<file path="src/rtl/digit_demux.sv">
// digit_demux: four 8-bit held registers loaded by one-hot addressed writes,
// a sequential four-cycle clear, and a free-running one-hot scan select.
// Optional macro DIGIT_DEMUX_BLANK_EN inserts a one-cycle all-zero gap on
// every scan step.
module digit_demux #(
    parameter int unsigned SCAN_DIV = 1000,
    parameter int unsigned CNT_W    = 16
) (
    input  logic             clk,
    input  logic             rst_n,
    input  logic [7:0]       din,
    input  logic             din_valid,
    input  logic [3:0]       dest,
    output logic             din_ready,
    input  logic             clr,
    output logic             err,
    output logic [7:0]       I0,
    output logic [7:0]       I1,
    output logic [7:0]       I2,
    output logic [7:0]       I3,
    output logic [3:0]       s
);

    localparam logic [CNT_W-1:0] CNT_LAST = CNT_W'(SCAN_DIV - 1);

    typedef enum logic [2:0] {
        IDLE,
        CLR0,
        CLR1,
        CLR2,
        CLR3
    } state_t;

    state_t           state;
    state_t           state_nxt;
    logic             wr_acc;
    logic             wr_good;
    logic [CNT_W-1:0] cnt;
    logic             wrap;

    // Clear FSM state register
    always_ff @(posedge clk or negedge rst_n) begin
        if (!rst_n) begin
            state <= IDLE;
        end else begin
            state <= state_nxt;
        end
    end

    // Clear FSM next state and write-ready; clr outside IDLE is ignored
    always_comb begin
        state_nxt = state;
        din_ready = 1'b0;
        case (state)
            IDLE: begin
                din_ready = !clr;
                if (clr) begin
                    state_nxt = CLR0;
                end
            end
            CLR0:    state_nxt = CLR1;
            CLR1:    state_nxt = CLR2;
            CLR2:    state_nxt = CLR3;
            CLR3:    state_nxt = IDLE;
            default: state_nxt = IDLE;
        endcase
    end

    assign wr_acc  = din_valid && din_ready;
    assign wr_good = wr_acc && $onehot(dest);

    // Held registers and error pulse; clears and writes never coincide
    always_ff @(posedge clk or negedge rst_n) begin
        if (!rst_n) begin
            I0  <= 8'h00;
            I1  <= 8'h00;
            I2  <= 8'h00;
            I3  <= 8'h00;
            err <= 1'b0;
        end else begin
            err <= wr_acc && !$onehot(dest);
            if (wr_good && dest[0]) I0 <= din;
            if (wr_good && dest[1]) I1 <= din;
            if (wr_good && dest[2]) I2 <= din;
            if (wr_good && dest[3]) I3 <= din;
            case (state)
                CLR0:    I0 <= 8'h00;
                CLR1:    I1 <= 8'h00;
                CLR2:    I2 <= 8'h00;
                CLR3:    I3 <= 8'h00;
                default: ;
            endcase
        end
    end

    assign wrap = (cnt == CNT_LAST);

`ifdef DIGIT_DEMUX_BLANK_EN
    logic       blank;
    logic [3:0] pos;

    // Scan with a one-cycle zero gap; the prescaler holds during the gap
    always_ff @(posedge clk or negedge rst_n) begin
        if (!rst_n) begin
            cnt   <= '0;
            s     <= 4'b0001;
            pos   <= 4'b0001;
            blank <= 1'b0;
        end else if (blank) begin
            blank <= 1'b0;
            s     <= pos;
        end else if (wrap) begin
            cnt   <= '0;
            blank <= 1'b1;
            s     <= 4'b0000;
            pos   <= {pos[2:0], pos[3]};
        end else begin
            cnt <= cnt + CNT_W'(1);
        end
    end
`else
    // Scan prescaler; s rotates directly on each wrap
    always_ff @(posedge clk or negedge rst_n) begin
        if (!rst_n) begin
            cnt <= '0;
            s   <= 4'b0001;
        end else if (wrap) begin
            cnt <= '0;
            s   <= {s[2:0], s[3]};
        end else begin
            cnt <= cnt + CNT_W'(1);
        end
    end
`endif

endmodule

</file>
<file path="config.mk">
export PLATFORM = ihp-sg13g2
export DESIGN_NAME = digit_demux
export DESIGN_NICKNAME = d
export VERILOG_FILES = /design/src/rtl/digit_demux.sv
export SDC_FILE = /design/constraint.sdc
export NUM_CORES = 1
export LEC_CHECK = 0
export ABC_CLOCK_PERIOD_IN_PS = 3450
export BUFFER_PORTS_ARGS = -buffer_cell sg13g2_buf_2
export CORE_ASPECT_RATIO = 0.6
export CORE_MARGIN = 17
export CORE_UTILIZATION = 55
export CTS_CLUSTER_SIZE = 7
export DETAILED_ROUTE_END_ITERATION = 16
export HOLD_SLACK_MARGIN = 0.1
export PLACE_DENSITY = 0.87
export RECOVER_POWER = 100
export SLEW_MARGIN = 30
export SYNTH_ARGS = -nofsm -noshare
export SYNTH_HDL_FRONTEND = slang
export SYNTH_SLANG_ARGS = --single-unit
</file>
<file path="constraint.sdc">
create_clock -name clk -period 3.45 [get_ports clk]
set_input_delay 0.1725 -clock clk [delete_from_list [all_inputs] [get_ports clk]]
set_output_delay 0.1725 -clock clk [all_outputs]
set_load 0.02 [all_outputs]
</file>
After elaboration in Yosys (flattened, before gate mapping)
Cells that the tools add are included.
{"block": "totals", "wordCells": 45, "reg_bits": 56, "inputBits": 16}
{"block": "classes", "mux": 12, "eq_ne": 7, "reduce_logical": 14, "addsub": 4}
{"operator": "$mux 8", "n": 8}
{"operator": "$add 16x1->16 const B", "n": 1}
{"operator": "$eq 16x10->1 const B", "n": 1}
{"operator": "$mux 16", "n": 1}
{"operator": "$pmux 3 s4", "n": 1}
{"operator": "$reduce_bool 2->1", "n": 4}
{"operator": "$logic_and 1x1->1", "n": 7}
{"operator": "$eq 3x1->1 const B", "n": 2}
{"operator": "$eq 3x2->1 const B", "n": 2}
{"operator": "$add 1x1->2", "n": 2}
{"operator": "$add 2x2->3", "n": 1}
{"operator": "$eq 3x3->1 const B", "n": 1}
{"operator": "$logic_not 3->1", "n": 1}
{"operator": "$mux 3", "n": 1}
{"operator": "$logic_not 1->1", "n": 2}
{"operator": "$ne 2x2->1 const B", "n": 1}
{"operator": "$mux 1", "n": 1}

Depth between registers and ports, before layout
Gate-level depths: netlist of the first run.
{"block": "logic_depth", "ltp_word": 7, "ltp_mapped": 6, "depth_no_buf": 4}

Least setup slack after synthesis of the first run
OpenSTA, ideal clock, no wires.
{"block": "synth_path", "kind": "flip-flop to flip-flop", "start": "register state[1]", "end": "register I0[0]", "slack_ps": 2262, "required_ps": 3328, "arrival_time_ps": 1066, "path_stages_with_launch": 6, "path_buffers": 1, "period_less_slack_ps": 1188, "setup_ps": 122, "cell_sequence": "dfrbpq_1 > buf_8 > nor4_2 > nand3_1 > nor2_2 > mux2_1"}
{"block": "synth_via", "elab_chain_len": 6, "word_cells_on_any_way": 8}
{"element": "start, declared", "line": "34", "source": "state_t state;"}
{"element": "start signal, assigned", "line": "46", "source": "state <= state_nxt;"}
{"element": "$logic_not 3->1", "line": "54", "source": "case (state)"}
{"element": "$mux 1", "line": "54"}
{"element": "net din_ready", "line": "14", "source": "output logic din_ready,"}
{"element": "$logic_and 1x1->1", "line": "69", "source": "assign wr_acc = din_valid && din_ready;"}
{"element": "$logic_and 1x1->1", "line": "70", "source": "assign wr_good = wr_acc && $onehot(dest);"}
{"element": "$logic_and 1x1->1", "line": "82", "source": "if (wr_good && dest[0]) I0 <= din;"}
{"element": "$reduce_bool 2->1 (no line)"}
{"element": "end signal, assigned", "line": "82"}
{"element": "end, declared", "line": "17", "source": "output logic [7:0] I0,"}
The timed path passes the listed nets, and every way through them passes these cells.
A chain may end at the register's enable or synchronous reset.

Worst setup path after layout of the first run
{"block": "layout_path", "start": "register state[0]", "end": "register I0[5]"}
{"block": "layout_via", "elab_chain_len": 6, "word_cells_on_any_way": 8}
{"element": "$logic_not 3->1", "line": "54"}
{"element": "$mux 1", "line": "54"}
{"element": "$logic_and 1x1->1", "line": "69"}
{"element": "$logic_and 1x1->1", "line": "70"}
{"element": "$logic_and 1x1->1", "line": "82"}
{"element": "$reduce_bool 2->1 (no line)"}
Several ways; a longest one is shown, not always the timed one.

==> results.md, run 1 <==
- First-pass GRT wire length: 12230 um
- Avg Cell Area, Syn: 21.87 um^2
- Top FF cell, synth: dfrbpq_1
- Clock share of power: 16.0%
- Crit path arrival time: 1.68 ns
- Non-filler cells, final: 276
- CP Max Fanout: 8
- Endpoints failing hold: 0
- Routing usage on Metal2: 16.48%
- Antenna Nets Post-Route: 0
- Antenna Cells: 0
- IO Port Bufs: 53
- HPWL Detailed: 6025 um
- Synth Register Bits: 56
- Cell area after synthesis: 4549 um^2
- Clk_skew: 0.007095 ns
- Die H: 104.4 um
- Worst Hold Class: input port to register
- CTS Sinks: 56
- PostCTS Resize Cnt: 0
- Crit share post-route: 45.37%
- Placed inst area: 5031 um^2
- DR iter-0 viols: 87
- Root Buffer: buf_4
- Tot Pwr: 1390 uW
- Pin count of the biggest net entering global routing: 9
- Sequential share of the synthesized area: 60.31%
- Setup violators final: 0
- Vias: 1621
- Cell count after synthesis: 208
- H-tree depth: 3
- TNS Setup: 0 ns
- CTS Hold Bufs: 1
- Critical path required time: 3.57 ns
- Nets: 294
- Cell Int Power: 1127 uW
- Tapcells: 0
- Full die area: 15810 um^2
- LEAKAGE: 0.2053 uW
- CP Class: register to register
- Max Clk Rate: 638.8 MHz
- Max-fanout violation count: 0
- DP Cell Count: 266
- CP Launch Type: register
- GRT busiest layer: Metal2
- GR Util Metal4: 0%
- Min Tclk post-route: 1.565 ns
- Most instantiated cells after synthesis: 56 x dfrbpq_1, 36 x mux2_1, 18 x nor2b_1
- Syn_nets: 224
- Crit end category: register
- CP max stage delay: 0.48 ns
- RSZ-0062 raised after global routing: no
- Post-CTS Setup Bufs: 0
- Family with the most delay on the worst path: simple AND/OR/NAND/NOR gates
- CTS clk-pin slew, worst paths: 0.05 ns
- DRC violations left: 0
- Total Wirelength: 7609 um
- Yosys warning count: 1
- Switching pwr: 263.1 uW
- Status: finished clean
- Filler instances: 400
- Max-slew violation count: 0
- Via/cell ratio: 5.873
- Number of global-route vias before repair: 1805
- Post-synth top area share: 60.31%
- Gr usage total: 6.927%
- First-pass iteration count of the detailed router: 4
- GR Layer Usage Metal3: 11.86%
- CTS tree: built
- Slew at the pin with the worst max-slew slack: 0.5706 ns
- RD Place Congestion: 0.5113
- Synth area leaders: dfrbpq_1 60%, mux2_1 14%, nor2b_1 3.6%
- Design area: 5082 um^2
- Sw frac: 18.93%
- Top Ports: 54
- Worst VDD drop: 2662 uV
- Slew Limit Headroom: 77.24%
- Fraction of layout instances using a drive strength above 1: 8.333%
- Cts bufs inserted: 9
- Yosys cell types: 25
- Starting Density: 57.08%
- Comb pwr share: 13.2%
- Worst-Skew Late Latency: 0.23 ns
- Register share of total power: 70.7%
- Std-Cell Rows: 18
- Congestion Overflow GR: 0
- Initial antenna violation count: 0
- Area leader, netlist: dfrbpq_1
- Die X: 151.4 um
- Area Growth Syn to Fin: 11.73%
- Crit path cell chain: nor4_1, nand3_1, nor2_1, mux2_1
- PwrDens: 273.5 nW/um^2
- MaxCap Viol Count: 0
- Hold_ws: 0.1211 ns
- Worst path bufs/invs: 0
- Slowest CP cell: nor2_1
- Wire length per cell: 27.57 um
- CTS max path bufs: 2
- Placeable Area: 7969 um^2
- Top-count cell post-synth: dfrbpq_1
[path summary, 6_finish.rpt]
check,startpoint,endpoint,slack (ns),cells past startpoint
setup / recovery,state[0],I0[5],1.88,4
setup reg to reg,state[0],I0[5],1.88,4
hold reg to reg,cnt[15],cnt[15],0.29,1
max in group asynchronous,rst_n,cnt[0],2.55,4
min in group asynchronous,rst_n,I2[1],0.19,1
hold / removal,dest[2],err,0.12,3
[power groups by stage]
stage                     clock network, uW  logic, uW  registers, uW
after CTS                               226        198            986
after floorplan                           0        105           1010
final                                   223        184            983
after global placement                    0        192            996
after global routing                    250        204            987
after detailed placement                  0        197            998
[registers in the layout, summed over array words and instances (netlist names)]
| register | cells |
|---|---|
| I0 | 8 |
| I2 | 8 |
| I1 | 8 |
| s | 4 |
| err | 1 |
| state | 3 |
| cnt | 16 |
| I3 | 8 |
[layout by cell type, fill, tap and decap left out, drive strengths merged, types with 3 or more instances in the layout]
cell / synthesis / layout
nand3: 4 / 4
nand4: 3 / 3
nor2: 14 / 14
buf: 6 / 73
xnor2: 11 / 11
and2: 16 / 16
mux2: 36 / 36
inv: 8 / 8
nor4: 6 / 6
nor2b: 18 / 18
nand2b: 3 / 3
nor3: 6 / 6
dfrbpq: 56 / 56
xor2: 5 / 5
nand2: 10 / 10
[cell families (layout without fill, tap and decap cells)]
group / Yosys count / count (layout) / synth area share [%]
buf+inv: 14 / 82 / 2.673
flops: 56 / 56 / 60.31
mux: 36 / 36 / 14.36
simple gates: 84 / 84 / 17.07
compound gates: 2 / 2 / 0.4787
xor+xnor: 16 / 16 / 5.106
[final cells by class]
cell class	instances	area (um^2)	area share, %
flip-flops and latches	56	2743	53.98
multi-input cells	138	1658	32.63
repair buffers	65	506.2	9.961
clock buffers	9	130.6	2.571
inverters	8	43.55	0.8568
[worst register-to-register path, stage delays in order, from the launching register on]
cell	delay, ns
dfrbpq_1	0.23
nor4_1	0.28
nand3_1	0.18
nor2_1	0.48
mux2_1	0.28
[metal layers]
metal   part of all wire, %  routed length (um)
Metal2                   51                3893
Metal3                   48                3659
Metal4                 0.74                  56
Metal5                    0                   0
[metrics by stage]
stage / utilization [%] / setup WS [ns]
after floorplan: - / 2.262
after global placement: 63.14 / 2.215
after detailed placement: 63.14 / 2.128
after CTS: 64.98 / 2.114
after global routing: 63.78 / 1.790
final: 63.78 / 1.885
No activity file was read; power rests on OpenSTA's default activity.
==> run 2: changes to the inputs <==
--- a/config.mk
+++ b/config.mk
@@ -5,15 +5,15 @@
 export SDC_FILE = /design/constraint.sdc
 export NUM_CORES = 1
 export LEC_CHECK = 0
-export ABC_CLOCK_PERIOD_IN_PS = 3450
+export ABC_CLOCK_PERIOD_IN_PS = 1600
 export BUFFER_PORTS_ARGS = -buffer_cell sg13g2_buf_2
 export CORE_ASPECT_RATIO = 0.6
 export CORE_MARGIN = 17
-export CORE_UTILIZATION = 55
+export CORE_UTILIZATION = 54
 export CTS_CLUSTER_SIZE = 7
 export DETAILED_ROUTE_END_ITERATION = 16
 export HOLD_SLACK_MARGIN = 0.1
-export PLACE_DENSITY = 0.87
+export PLACE_DENSITY = 0.86
 export RECOVER_POWER = 100
 export SLEW_MARGIN = 30
 export SYNTH_ARGS = -nofsm -noshare
==> constraint.sdc (replaced) <==
create_clock -name clk -period 1.6 [get_ports clk]
set_input_delay 0.08 -clock clk [delete_from_list [all_inputs] [get_ports clk]]
set_output_delay 0.08 -clock clk [all_outputs]
set_load 0.02 [all_outputs]
==> run 2 against run 1 <==
Against the previous run: first-iteration DRC count grew 10%; global-route usage shrank 0.13 points; cell count grew 5.4%; register-to-register slack lost 1.8 ns; critical endpoint is now err.
==> results.md, run 2 (synthesis gave the netlist of run 1 again) <==
- CTS clk-pin slew, worst paths: 0.05 ns
- Endpoints failing hold: 0
- Worst VDD drop: 6166 uV
- MaxCap Viol Count: 0
- CTS tree: built
- Metal4 wire length: 57 um
- FF-to-FF path depth: 5
- CP max stage delay: 0.41 ns
- Initial antenna violation count: 0
- Critical path required time: 1.72 ns
- Tot Pwr: 3043 uW
- Total Wirelength: 7898 um
- TNS Setup: 0 ns
- Max-slew violation count: 0
- CTS Sinks: 56
- Crit. path cell count: 7
- Non-filler cells, final: 291
- Fraction of layout instances using a drive strength above 1: 8.935%
- CP Launch Type: input port
- Antenna Cells: 0
- Die H: 105.1 um
- Die X: 152.5 um
- Antenna Nets Post-Route: 0
- First-pass GRT wire length: 12000 um
- First-pass iteration count of the detailed router: 4
- Max Clk Rate: 636.1 MHz
- Max-fanout violation count: 0
- RD Place Congestion: 0.4869
- Crit share post-route: 98.26%
- HPWL Detailed: 6096 um
- Slew Limit Headroom: 75.39%
- Family with the most delay on the worst path: buffers and inverters
- Commonest cells after routing, fill and taps aside: 56 x dfrbpq_1, 52 x buf_1, 36 x mux2_1
- Full die area: 16020 um^2
- FF-to-FF End: err
- Vias: 1716
- GR Layer Usage Metal3: 11.90%
- Clk_skew: 0.003960 ns
- Worst Hold Class: register to register
- Cts bufs inserted: 9
- Tapcells: 0
- CTS max path bufs: 2
- Crit path cell chain: dlygate4sd3_1, buf_2, nor4_2, nand2_1, dlygate4sd3_1, nor3_1, dlygate4sd3_1
- Starting Density: 56.62%
- Wire length per cell: 27.14 um
- Min Tclk post-route: 1.572 ns
- Most flops, register: cnt
- IO Port Bufs: 53
- CP Class: input port to register
- Gr usage total: 6.793%
- Wire length on Metal2: 3918 um
- Crit path launch: clr
- Max reg flops: 16
- Root Buffer: buf_4
- Slew at the pin with the worst max-slew slack: 0.6172 ns
- Commonest non-fill, non-tap cell in the layout: dfrbpq_1
- Filler instances: 381
- H-tree depth: 3
- GRT busiest layer: Metal2
- PwrDens: 572.4 nW/um^2
- LEAKAGE: 0.2008 uW
- PostCTS Resize Cnt: 0
- Crit end category: register
- Slowest CP cell: dlygate4sd3_1
- Routing usage on Metal2: 15.79%
- Setup violators final: 0
- Via/cell ratio: 5.897
- Worst path bufs/invs: 4
- Placeable Area: 8034 um^2
- RR Startpoint: state[1]
- Status: finished clean
- GR Util Metal4: 0%
- DR iter-0 viols: 96
- Top Ports: 54
- Area Growth Syn to Fin: 16.87%
- CP Max Fanout: 3
- Hold_ws: 0.2837 ns
- Nets: 309
- R2R Setup Slk: 0.09 ns
- DRC violations left: 0
- Number of global-route vias before repair: 1781
- DR WL Metal3: 3922 um
- Std-Cell Rows: 18
- Critical path endpoint: err
- DP Cell Count: 266
- Crit path arrival time: 1.69 ns
- Pin count of the biggest net entering global routing: 9
- Congestion Overflow GR: 0
- Worst-Skew Late Latency: 0.23 ns
- Cell mode on critical path: dlygate4sd3_1
run 2: changes by cell type in the layout (fill, tap and decap cells not counted), sizes merged:
cell / previous run / this run
dlygate4sd3: 1 / 13
buf: 73 / 76
run 2: report_power, final:
part | switching, uW | internal (uW)
combinational | 245 | 191
clock | 273 | 207
sequential | 65.9 | 2060
total | 583 | 2460
run 2: metrics by stage:
stage          cell area, um^2  utilization (%)  setup WS [ns]
6_report                  5316            66.17        0.02781
5_1_grt                   5316            66.17       -0.03339
4_1_cts                   5374            66.89        0.09227
3_5_place_dp              5031            62.62         0.3547
3_3_place_gp              5031            62.62         0.4312
2_1_floorplan             4549                -         0.4119
run 2: worst reg2reg max path, stage delays in order, from the launching register on:
cell and delay [ns]:
dfrbpq_1 0.24, nor4_2 0.17, nand2_1 0.10, dlygate4sd3_1 0.41
nor3_1 0.10, dlygate4sd3_1 0.38
run 2: area by class of cell:
type | count | area [um^2] | share of cell area, %
clock buffers | 9 | 130.6 | 2.457
repair buffers | 80 | 725.8 | 13.65
flip-flops and latches | 56 | 2743 | 51.60
inverters | 8 | 43.55 | 0.8191
multi-input cells | 138 | 1673 | 31.47
run 2: worst min-delay path by stage:
stage / startpoint / to / slack, ns / cells after the start
floorplan: rst_n / I0[0] / 0.18 / 0
global placement: dest[2] / err / 0.26 / 3
detailed placement: din_valid / err / 0.26 / 3
CTS: dest[0] / I0[3] / 0.28 / 4
global route: dest[0] / I0[6] / 0.30 / 4
finish: cnt[15] / cnt[15] / 0.28 / 1
run 2: per-layer routing:
metal   vias to the layer above  share of wire (%)
Metal4                        0               0.72
Metal1                      909                  -
Metal3                       22                 50
Metal2                      785                 50
Metal5                        -                  0
run 2: what timing repair did:
| action | CTS | global route |
|---|---|---|
| setup buffers | 0 | 3 |
| hold buffers | 13 | 0 |
| hold endpoints to repair | 39 | 0 |
| setup endpoints to repair | 0 | 1 |
==> run 3: changes to the inputs <==
--- a/config.mk
+++ b/config.mk
@@ -5,15 +5,16 @@
 export SDC_FILE = /design/constraint.sdc
 export NUM_CORES = 1
 export LEC_CHECK = 0
+export ABC_AREA = 1
 export ABC_CLOCK_PERIOD_IN_PS = 1600
 export BUFFER_PORTS_ARGS = -buffer_cell sg13g2_buf_2
 export CORE_ASPECT_RATIO = 0.6
 export CORE_MARGIN = 17
-export CORE_UTILIZATION = 54
+export CORE_UTILIZATION = 53
 export CTS_CLUSTER_SIZE = 7
 export DETAILED_ROUTE_END_ITERATION = 16
 export HOLD_SLACK_MARGIN = 0.1
-export PLACE_DENSITY = 0.86
+export PLACE_DENSITY = 0.85
 export RECOVER_POWER = 100
 export SLEW_MARGIN = 30
 export SYNTH_ARGS = -nofsm -noshare
==> run 3 against run 2 <==
Against the previous run: utilization decreased by 0.099 points; sequential cell count stayed put; via count grew 2.5%; largest cell class unchanged; worst setup slack gained 0.067 ns; combinational power rose by 5.7%; clock power fell by 2%; critical path type is now register to register.
==> results.md, run 3 <==
- Yosys cell types: 21
- CP max stage delay: 0.23 ns
- Die X: 148.3 um
- Cell mode on critical path: nor3_2
- Std-Cell Rows: 17
- Gr usage total: 7.023%
- MaxCap Viol Count: 0
- Clk_skew: 0.004216 ns
- Syn_nets: 240
- Slew at the pin with the worst max-slew slack: 0.3539 ns
- Family with the most delay on the worst path: simple AND/OR/NAND/NOR gates
- Switching pwr: 653.7 uW
- Synth Register Bits: 56
- Critical path endpoint: cnt[15]
- Top Ports: 54
- Crit share post-route: 94.05%
- Area Growth Syn to Fin: 16.35%
- Die H: 102.6 um
- Endpoints failing hold: 0
- Placeable Area: 7310 um^2
- Max-slew violation count: 0
- FF-to-FF End: cnt[15]
- Commonest non-fill, non-tap cell in the layout: dfrbpq_1
- HPWL Detailed: 5953 um
- Placed inst area: 4676 um^2
- PwrDens: 655.0 nW/um^2
- Cell count after synthesis: 224
- Initial antenna violation count: 0
- Max-fanout violation count: 0
- Min Tclk post-route: 1.505 ns
- Total Wirelength: 7541 um
- Critical path required time: 1.71 ns
- DRC violations left: 0
- Cts bufs inserted: 9
- Full die area: 15200 um^2
- Worst path bufs/invs: 0
- Top FF cell, synth: dfrbpq_1
- Area leader, netlist: dfrbpq_1
- Pin count of the biggest net entering global routing: 9
- Post-synth top area share: 66.08%
- Fin worst setup slack: 0.09521 ns
- Wire length per cell: 25.05 um
- First-pass GRT wire length: 11890 um
- First-pass iteration count of the detailed router: 4
- Top-count cell post-synth: dfrbpq_1
- Crit path arrival time: 1.62 ns
- Sw frac: 20.66%
- Antenna Cells: 0
- Setup violators final: 0
- Cell Int Power: 2510 uW
- R2R Setup Slk: 0.1 ns
- Congestion Overflow GR: 0
- Commonest cells after routing, fill and taps aside: 56 x dfrbpq_1, 53 x buf_1, 47 x nand2_1
- Slowest CP cell: nand4_1
- Max Clk Rate: 664.5 MHz
- Worst-Skew Late Latency: 0.23 ns
- Design area: 4830 um^2
- Root Buffer: buf_4
- Filler instances: 354
- CP Class: register to register
- Antenna Nets Post-Route: 0
- DR iter-0 viols: 94
- CP Max Fanout: 4
- Crit path cell chain: nand2_2, nor3_2, nand4_1, nor3_2, nand3_1, nor3_2, nand3_1, nand2_1
- Nets: 319
- Avg Cell Area, Syn: 18.53 um^2
- Tot Pwr: 3164 uW
- FF-to-FF path depth: 8
- CTS clk-pin slew, worst paths: 0.05 ns
- Register share of total power: 70.5%
- CTS tree: built
- RR Startpoint: cnt[0]
- Pre-CTS setup slack: 0.06478 ns
- Cell area after synthesis: 4151 um^2
- Starting Density: 56.79%
- Most flops, register: cnt
- Worst VDD drop: 7982 uV
- Clock share of power: 14.9%
- Slew Limit Headroom: 85.89%
- Tapcells: 0
- CTS Sinks: 56
- Crit path launch: cnt[0]
- CP Launch Type: register
- CTS max path bufs: 2
- IO Port Bufs: 53
- RD Place Congestion: 0.4962
- Worst Hold Class: input port to register
- H-tree depth: 3
- Max reg flops: 16
- Status: finished clean
- Crit. path cell count: 8
- Crit end category: register
- Sequential share of the synthesized area: 66.08%
- Via/cell ratio: 5.844
- Vias: 1759
- Most instantiated cells after synthesis: 56 x dfrbpq_1, 47 x nand2_1, 35 x o21ai_1
- Synth area leaders: dfrbpq_1 66%, nand2_1 8.2%, o21ai_1 7.6%
- LEAKAGE: 0.1796 uW
- Fraction of layout instances using a drive strength above 1: 9.302%
- Number of global-route vias before repair: 1838
- Yosys warning count: 1
- Comb pwr share: 14.6%
-- run 3: metal layers --
metal / up-vias / wire (um) / track usage, %
Metal5: - / 0 / 0
Metal3: 30 / 3490 / 11.78
Metal2: 800 / 3856 / 16.81
Metal1: 929 / - / -
Metal4: 0 / 194 / 0.03007
-- run 3: logic make-up after synthesis --
family	after synthesis	share of synthesized area (%)
XOR/XNOR	7	2.448
AO/OA/AOI/OAI	41	9.003
buffers and inverters	28	3.802
flip-flops	56	66.08
multiplexers	2	0.8741
AND/OR/NAND/NOR	90	17.79
-- run 3: stage by stage --
| stage | hold slack, ns | std cells | utilization (%) | TNS [ns] |
|---|---|---|---|---|
| 3_3_place_gp | 0.2702 | 283 | 63.96 | 0 |
| 6_report | 0.1139 | 301 | 66.07 | 0 |
| 2_1_floorplan | 0.1770 | 224 | - | 0 |
| 4_1_cts | 0.1039 | 295 | 66.42 | 0 |
| 5_1_grt | 0.1069 | 301 | 66.07 | -0.03226 |
| 3_5_place_dp | 0.2742 | 283 | 63.96 | 0 |
-- run 3: power by group through the flow --
| stage | sequential [uW] | clock (uW) | combinational [uW] |
|---|---|---|---|
| 6_report | 2230 | 472 | 461 |
| 5_1_grt | 2240 | 531 | 515 |
| 4_1_cts | 2240 | 485 | 500 |
| 3_5_place_dp | 2260 | 0 | 497 |
| 3_3_place_gp | 2260 | 0 | 481 |
| 2_1_floorplan | 2340 | 0 | 178 |
-- run 3: worst reg2reg max path, stage by stage, from the launching register on --
cell and delay, ns:
dfrbpq_1 0.22, nand2_2 0.09, nor3_2 0.13, nand4_1 0.23
nor3_2 0.19, nand3_1 0.22, nor3_2 0.16, nand3_1 0.10
nand2_1 0.05
-- run 3: cell type report --
type / instances / area, um^2 / area share, %
clock buffers: 9 / 130.6 / 2.705
inverters: 25 / 136.1 / 2.817
flip-flops and latches: 56 / 2743 / 56.80
repair buffers: 71 / 569.7 / 11.80
multi-input cells: 140 / 1250 / 25.88
-- run 3: worst min path at each step --
stage               startpoint     end  cells past startpoint
floorplan                rst_n   I0[0]                      0
global placement        cnt[0]  cnt[0]                      1
detailed placement      cnt[1]  cnt[1]                      1
CTS                     din[5]   I0[5]                      3
global route            din[5]   I0[5]                      3
finish                  din[3]   I3[3]                      3
-- run 3: what timing repair did --
action,4_1_cts,5_1_grt
setup buffers,0,6
hold endpoints to repair,6,0
resized for setup,0,0
setup endpoints to repair,0,3
hold buffers,3,0
